[src/rtl/div_tick_ctrl_if.sv]
// Bus between the clkdiv/game-logic side and div_tick_ctrl.
// master: tap config, control and ack; slave: the tick controller.
interface div_tick_ctrl_if #(
   parameter int unsigned DIV_W  = 32,
   parameter int unsigned SEL_W  = 5,
   parameter int unsigned CNT_W  = 16,
   parameter int unsigned MISS_W = 8
);
   logic [DIV_W-1:0]  clkdiv;
   logic [SEL_W-1:0]  tap_sel;
   logic              enable;
   logic              pause;
   logic              clr;
   logic              tick_ack;
   logic              tick_req;
   logic [CNT_W-1:0]  tick_cnt;
   logic [MISS_W-1:0] miss_cnt;

   modport master (
      output clkdiv, tap_sel, enable, pause, clr, tick_ack,
      input  tick_req, tick_cnt, miss_cnt
   );

   modport slave (
      input  clkdiv, tap_sel, enable, pause, clr, tick_ack,
      output tick_req, tick_cnt, miss_cnt
   );
endinterface

[src/rtl/div_tick_ctrl.sv]
// Picks one clkdiv tap, turns its rising edges into held tick requests and counts ticks/misses.
// Build option TICK_MISS_SAT_EN: miss_cnt saturates instead of wrapping.
module div_tick_ctrl #(
   parameter int unsigned DIV_W  = 32,
   parameter int unsigned SEL_W  = 5,
   parameter int unsigned CNT_W  = 16,
   parameter int unsigned MISS_W = 8
) (
   input  logic            clk,
   input  logic            rst,
   div_tick_ctrl_if.slave  bus
);
   localparam int unsigned EXT_W = 1 << SEL_W;

   typedef enum logic [1:0] {
      IDLE  = 2'd0,
      PRIME = 2'd1,
      RUN   = 2'd2,
      PEND  = 2'd3
   } state_t;

   state_t             r_state;
   state_t             w_state_nxt;
   logic               r_tap_d;
   logic [SEL_W-1:0]   r_sel_d;
   logic               r_tick_req;
   logic [CNT_W-1:0]   r_tick_cnt;
   logic [MISS_W-1:0]  r_miss_cnt;

   logic [DIV_W-1:0]   w_clkdiv;
   logic [EXT_W-1:0]   w_div_ext;
   logic               w_tap;
   logic               w_sel_chg;
   logic               w_active;
   logic               w_rise;
   logic               w_tick_inc;
   logic               w_miss_inc;
   logic [MISS_W-1:0]  w_miss_nxt;

   // Taps at or above DIV_W read the zero-extended upper bits.
   assign w_clkdiv  = bus.clkdiv;
   assign w_div_ext = EXT_W'(w_clkdiv);
   assign w_tap     = w_div_ext[bus.tap_sel];

   assign w_sel_chg = (r_sel_d != bus.tap_sel);
   assign w_active  = (r_state == RUN) || (r_state == PEND);
   assign w_rise    = w_tap & ~r_tap_d & w_active & ~bus.pause
                      & bus.enable & ~w_sel_chg;

   // Next state and counter increments; disable beats tap change beats normal flow.
   always_comb begin
      w_state_nxt = r_state;
      w_tick_inc  = 1'b0;
      w_miss_inc  = 1'b0;
      if (!bus.enable) begin
         w_state_nxt = IDLE;
      end else if (w_sel_chg) begin
         w_state_nxt = PRIME;
      end else begin
         case (r_state)
            IDLE: begin
               w_state_nxt = PRIME;
            end
            PRIME: begin
               w_state_nxt = RUN;
            end
            RUN: begin
               if (w_rise) begin
                  w_state_nxt = PEND;
                  w_tick_inc  = 1'b1;
               end
            end
            PEND: begin
               if (w_rise) begin
                  w_tick_inc = 1'b1;
                  w_miss_inc = ~bus.tick_ack;
               end else if (bus.tick_ack) begin
                  w_state_nxt = RUN;
               end
            end
            default: begin
               w_state_nxt = IDLE;
            end
         endcase
      end
   end

`ifdef TICK_MISS_SAT_EN
   assign w_miss_nxt = (&r_miss_cnt) ? r_miss_cnt : r_miss_cnt + MISS_W'(1);
`else
   assign w_miss_nxt = r_miss_cnt + MISS_W'(1);
`endif

   always_ff @(posedge clk or posedge rst) begin
      if (rst) begin
         r_state <= IDLE;
      end else begin
         r_state <= w_state_nxt;
      end
   end

   // Edge-detect history and registered request flag.
   always_ff @(posedge clk or posedge rst) begin
      if (rst) begin
         r_tap_d    <= 1'b0;
         r_sel_d    <= '0;
         r_tick_req <= 1'b0;
      end else begin
         r_tap_d    <= w_tap;
         r_sel_d    <= bus.tap_sel;
         r_tick_req <= (w_state_nxt == PEND);
      end
   end

   // Clear has priority over any same-cycle increment.
   always_ff @(posedge clk or posedge rst) begin
      if (rst) begin
         r_tick_cnt <= '0;
         r_miss_cnt <= '0;
      end else if (bus.clr) begin
         r_tick_cnt <= '0;
         r_miss_cnt <= '0;
      end else begin
         if (w_tick_inc) begin
            r_tick_cnt <= r_tick_cnt + CNT_W'(1);
         end
         if (w_miss_inc) begin
            r_miss_cnt <= w_miss_nxt;
         end
      end
   end

   assign bus.tick_req = r_tick_req;
   assign bus.tick_cnt = r_tick_cnt;
   assign bus.miss_cnt = r_miss_cnt;
endmodule

[src/flat_wrapper.sv]
// flat-port wrapper written by rule: the top's interface ports become plain ports
module div_tick_ctrl_flat 
#(
   parameter int unsigned DIV_W  = 32,
   parameter int unsigned SEL_W  = 5,
   parameter int unsigned CNT_W  = 16,
   parameter int unsigned MISS_W = 8
)
  (clk, rst, bus_clkdiv, bus_tap_sel, bus_enable, bus_pause, bus_clr, bus_tick_ack, bus_tick_req, bus_tick_cnt, bus_miss_cnt);
  div_tick_ctrl_if #(.DIV_W(DIV_W), .SEL_W(SEL_W), .CNT_W(CNT_W), .MISS_W(MISS_W)) bus_i ();
  input  logic clk;
  input  logic rst;
  input wire logic [$bits(bus_i.clkdiv)-1:0] bus_clkdiv;
  input wire logic [$bits(bus_i.tap_sel)-1:0] bus_tap_sel;
  input wire logic [$bits(bus_i.enable)-1:0] bus_enable;
  input wire logic [$bits(bus_i.pause)-1:0] bus_pause;
  input wire logic [$bits(bus_i.clr)-1:0] bus_clr;
  input wire logic [$bits(bus_i.tick_ack)-1:0] bus_tick_ack;
  output wire logic [$bits(bus_i.tick_req)-1:0] bus_tick_req;
  output wire logic [$bits(bus_i.tick_cnt)-1:0] bus_tick_cnt;
  output wire logic [$bits(bus_i.miss_cnt)-1:0] bus_miss_cnt;
  assign bus_i.clkdiv = bus_clkdiv;
  assign bus_i.tap_sel = bus_tap_sel;
  assign bus_i.enable = bus_enable;
  assign bus_i.pause = bus_pause;
  assign bus_i.clr = bus_clr;
  assign bus_i.tick_ack = bus_tick_ack;
  assign bus_tick_req = bus_i.tick_req;
  assign bus_tick_cnt = bus_i.tick_cnt;
  assign bus_miss_cnt = bus_i.miss_cnt;
  div_tick_ctrl #(.DIV_W(DIV_W), .SEL_W(SEL_W), .CNT_W(CNT_W), .MISS_W(MISS_W)) u_core (.clk(clk), .rst(rst), .bus(bus_i));
endmodule
[config.mk]
export PLATFORM = ihp-sg13g2
export DESIGN_NAME = div_tick_ctrl_flat
export DESIGN_NICKNAME = d
export VERILOG_FILES = /design/src/rtl/div_tick_ctrl_if.sv /design/src/rtl/div_tick_ctrl.sv /design/src/flat_wrapper.sv
export SDC_FILE = /design/constraint.sdc
export NUM_CORES = 1
export LEC_CHECK = 0
export BUFFER_PORTS_ARGS = -buffer_cell sg13g2_buf_2
export CAP_MARGIN = 30
export CORE_MARGIN = 20
export CORE_UTILIZATION = 57
export DETAILED_ROUTE_END_ITERATION = 8
export GPL_TIMING_DRIVEN = 0
export PLACE_DENSITY = 0.94
export SETUP_SLACK_MARGIN = 0.05
export SYNTH_ARGS = -nofsm -noshare
export SYNTH_HDL_FRONTEND = slang
export SYNTH_SLANG_ARGS = --single-unit
[constraint.sdc]
create_clock -name clk -period 2.9 [get_ports clk]
set_clock_uncertainty 0.1 [all_clocks]
set_input_delay 0.145 -clock clk [delete_from_list [all_inputs] [get_ports clk]]
set_output_delay 0.145 -clock clk [all_outputs]
set_load 0.05 [all_outputs]
==> flow_summary.rst <==
.. list-table::
   :header-rows: 1

   * - Metric
     - Value
   * - Ys Warns
     - 1
   * - Vias in the first global route
     - 2038
   * - Clock buffers created by TritonCTS
     - 9
   * - Nets in the synthesized netlist
     - 263
   * - Die X
     - 120 um
   * - Initial DRT Pass Iterations
     - 4
   * - DRC
     - 0
   * - Die Area
     - 14300 sq um
   * - Initial antenna violation count
     - 0
   * - Pins over their fanout limit
     - 0
   * - Pin slew with the least headroom to its limit
     - 394 ps
   * - Area delta synth->final
     - 26.8%
   * - Setup violation total in the final timing report
     - 0
   * - Most frequent cells in the layout
     - sg13g2_buf_2, sg13g2_dfrbpq_1, sg13g2_buf_1
   * - Clock transition at path regs
     - 40 ps
   * - Worst Path Class, Setup
     - in -> reg
   * - Starting Density
     - 60.5%
   * - Final Cycle Share
     - 77.7%
   * - CTS H-tree lvls
     - 3
   * - All-Layer GR Usage
     - 8.44%
   * - Final Hold Violating Endpoints
     - 0
   * - Area of combinational cells with multiple inputs
     - 1870 sq um
   * - Max Slew Vio Count
     - 0
   * - Net count of the finished layout
     - 363
   * - Period minus WS final
     - 2250 ps
   * - Sequential cell area fraction in the yosys report
     - 44.6%
   * - Total number of vias
     - 2027
   * - Sort of element at the start of the critical path
     - input port
   * - Area fraction in compound gates after synthesis
     - 10.3%
   * - CP startpoint
     - bus_tap_sel[0]
   * - Worst slew margin
     - 84.3%
   * - Post-synthesis instance area
     - 3630 sq um
   * - Main combinational cell family by area after synthesis
     - simple AND/OR/NAND/NOR gates
   * - Leakage power
     - 0.121 uW
   * - Number of nets with antenna violations after detailed routing
     - 0
   * - Startpoint of the lowest-slack register-to-register path
     - u_core.r_sel_d[0]
   * - Clock root buffer
     - sg13g2_buf_4
   * - Area taken by flip-flops and latches
     - 1620 sq um
   * - Max-cap check violation count
     - 0
   * - Total placed instance area
     - 4360 sq um
   * - Kind of end point of the critical path
     - register
   * - Metal3 routed wirelength
     - 3580 um
   * - Status
     - completed
   * - Number of port buffers
     - 67
   * - Hpwl dp
     - 6480 um
   * - Routed length per placed instance
     - 26.0 um
   * - Highest attainable clock frequency
     - 0.444 GHz
   * - Residual overflow from global routing
     - 0
   * - Routability congestion estimate from global placement
     - 0.551
   * - Clock latency reported for the late side of the worst-skew pair
     - 220 ps
   * - Xor and xnor fraction of the mapped netlist area
     - 2.00%
   * - Routed wire length
     - 8440 um
   * - Critical Path RT
     - 2890 ps
   * - Floorplan row count
     - 20
   * - Sinks on Clock Net
     - 33
   * - Final cell count without fillers
     - 325
   * - Dpl cells
     - 305
   * - Worst hold slack
     - 69.7 ps
   * - Wire length of the first global-routing pass
     - 13200 um
   * - Maximum ir drop on the vdd rail
     - 1.53 mV
   * - CTS tree
     - built
   * - # fillers
     - 240
   * - Largest net degree at the start of global routing
     - 9
   * - Number of distinct library cells after synthesis
     - 24
   * - Die height
     - 120 um
   * - Max clock buf depth
     - 2
   * - Final design instance area without fill
     - 4600 sq um
   * - Core Region
     - 5990 sq um
   * - RSZ-0062 raised after global routing
     - no
   * - Multiplexer area fraction after synthesis
     - 11.0%
   * - Syn_area_per_cell
     - 16.5 sq um
   * - Antenna diode instance count
     - 0
   * - Syn Inst Count
     - 220
   * - Hold crit path type
     - in -> reg
   * - Critical path data arrival time
     - 2250 ps
   * - Average via count per standard cell
     - 6.24
   * - Setup total negative slack
     - 0 ps
   * - Routed Metal4 length
     - 490 um
   * - Power density over the cells
     - 208 nW/um^2
   * - Most frequent standard cell in the layout excluding fill and tap cells
     - sg13g2_buf_2
   * - Number of well taps
     - 0
   * - First-iteration detailed-routing DRC count
     - 94
   * - I/O pin count
     - 68
   * - DRT Metal2 WL
     - 4370 um
   * - Layout cell share with drive strength beyond 1
     - 25.2%
   * - Hold Path Origin
     - bus_clr
   * - Worst Path Max Fanout
     - 8
   * - Post-synthesis sequential element count
     - 33
   * - Simple logic cell fraction of the synthesized area
     - 28.2%
sequential cells by signal (all words and copies together), names as in the netlist:
name                 count
u_core.bus.tick_cnt     16
u_core.bus.miss_cnt      8
u_core.r_sel_d           5
u_core.r_state           2
u_core.bus.tick_req      1
u_core.r_tap_d           1
cells in the mapped netlist:
cell type | n | area, sq um
sg13g2_inv_1 | 7 | 38.1
sg13g2_nand4_1 | 6 | 65.3
sg13g2_o21ai_1 | 22 | 200
sg13g2_buf_8 | 2 | 47.2
sg13g2_nor3_1 | 8 | 72.6
sg13g2_nand3_1 | 7 | 63.5
sg13g2_mux2_1 | 22 | 399
sg13g2_nand2_1 | 13 | 94.3
sg13g2_nor2_1 | 19 | 138
sg13g2_nor4_2 | 3 | 65.3
sg13g2_nand2b_1 | 3 | 27.2
sg13g2_or3_1 | 17 | 216
sg13g2_nor4_1 | 4 | 43.5
sg13g2_or4_1 | 2 | 29.0
sg13g2_nor2b_1 | 8 | 72.6
sg13g2_a21oi_1 | 19 | 172
sg13g2_nand3b_1 | 1 | 12.7
sg13g2_and4_1 | 2 | 29.0
sg13g2_nor3_2 | 1 | 16.3
sg13g2_dfrbpq_1 | 33 | 1620
sg13g2_xnor2_1 | 5 | 72.6
sg13g2_and2_1 | 7 | 63.5
sg13g2_buf_1 | 8 | 58.1
sg13g2_and3_1 | 1 | 12.7
worst max-delay path, cell delays in order:
cell and delay (ps):
sg13g2_dlygate4sd3_1 350, sg13g2_buf_2 100, sg13g2_buf_8 80, sg13g2_buf_1 200
sg13g2_xnor2_1 140, sg13g2_nand3_1 180, sg13g2_nor3_2 150, sg13g2_buf_1 210
sg13g2_buf_1 160, sg13g2_buf_1 180, sg13g2_nand3_1 140, sg13g2_or3_1 160
sg13g2_a21oi_1 70
metrics by stage:
stage                     power, uW  utilization [%]  setup WS (ps)
after floorplan                 679                -           1240
after global placement          711             70.7           1100
after detailed placement        721             72.9            840
after CTS                       960             76.8            687
after global routing            992             76.8            518
final                           958             76.8            645
where the power goes:
group / total [uW] / internal (uW) / switching (uW)
registers: 619 / 618 / 1.47
logic: 101 / 47.3 / 53.7
clock network: 238 / 121 / 117
worst paths after layout:
check	end	slack, ps	cells past startpoint
max reg2reg	u_core.bus.tick_cnt[9]	1170	9
max in group asynchronous	u_core.bus.tick_cnt[6]	1900	5
min	u_core.bus.miss_cnt[5]	70	3
min reg2reg	u_core.bus.miss_cnt[4]	230	2
min in group asynchronous	u_core.bus.tick_cnt[9]	200	3
max	u_core.bus.tick_cnt[9]	650	13
cells by family after synthesis:
group / count (synthesis)
buffers and inverters: 17
DFF: 33
xor gates and xnor gates: 5
and+or+nand+nor: 102
AOI/OAI and AO/OA: 41
muxes: 22
routing by layer:
layer	track usage, %	part of all wire [%]	vias to the layer above
Metal1	-	-	1029
Metal2	22.7	52	919
Metal3	12.4	42	79
Metal4	0.0337	5.8	0
Metal5	0	0	-
what timing repair did:
action / 4_1_cts / 5_1_grt
endpoints found under the hold margin: 6 / 0
resized for setup: 0 / 0
setup buffers: 0 / 0
hold buffers: 4 / 0
cell type report:
type,count,share of cell area [%]
Inverter,7,0.829
Timing Repair Buffer,89,17.5
Clock buffer,9,2.84
Buffer,10,2.29
Multi-Input combinational cell,170,40.6
Sequential cell,33,35.2
Clock inverter,7,0.829
(Power assumes the default switching activity.)
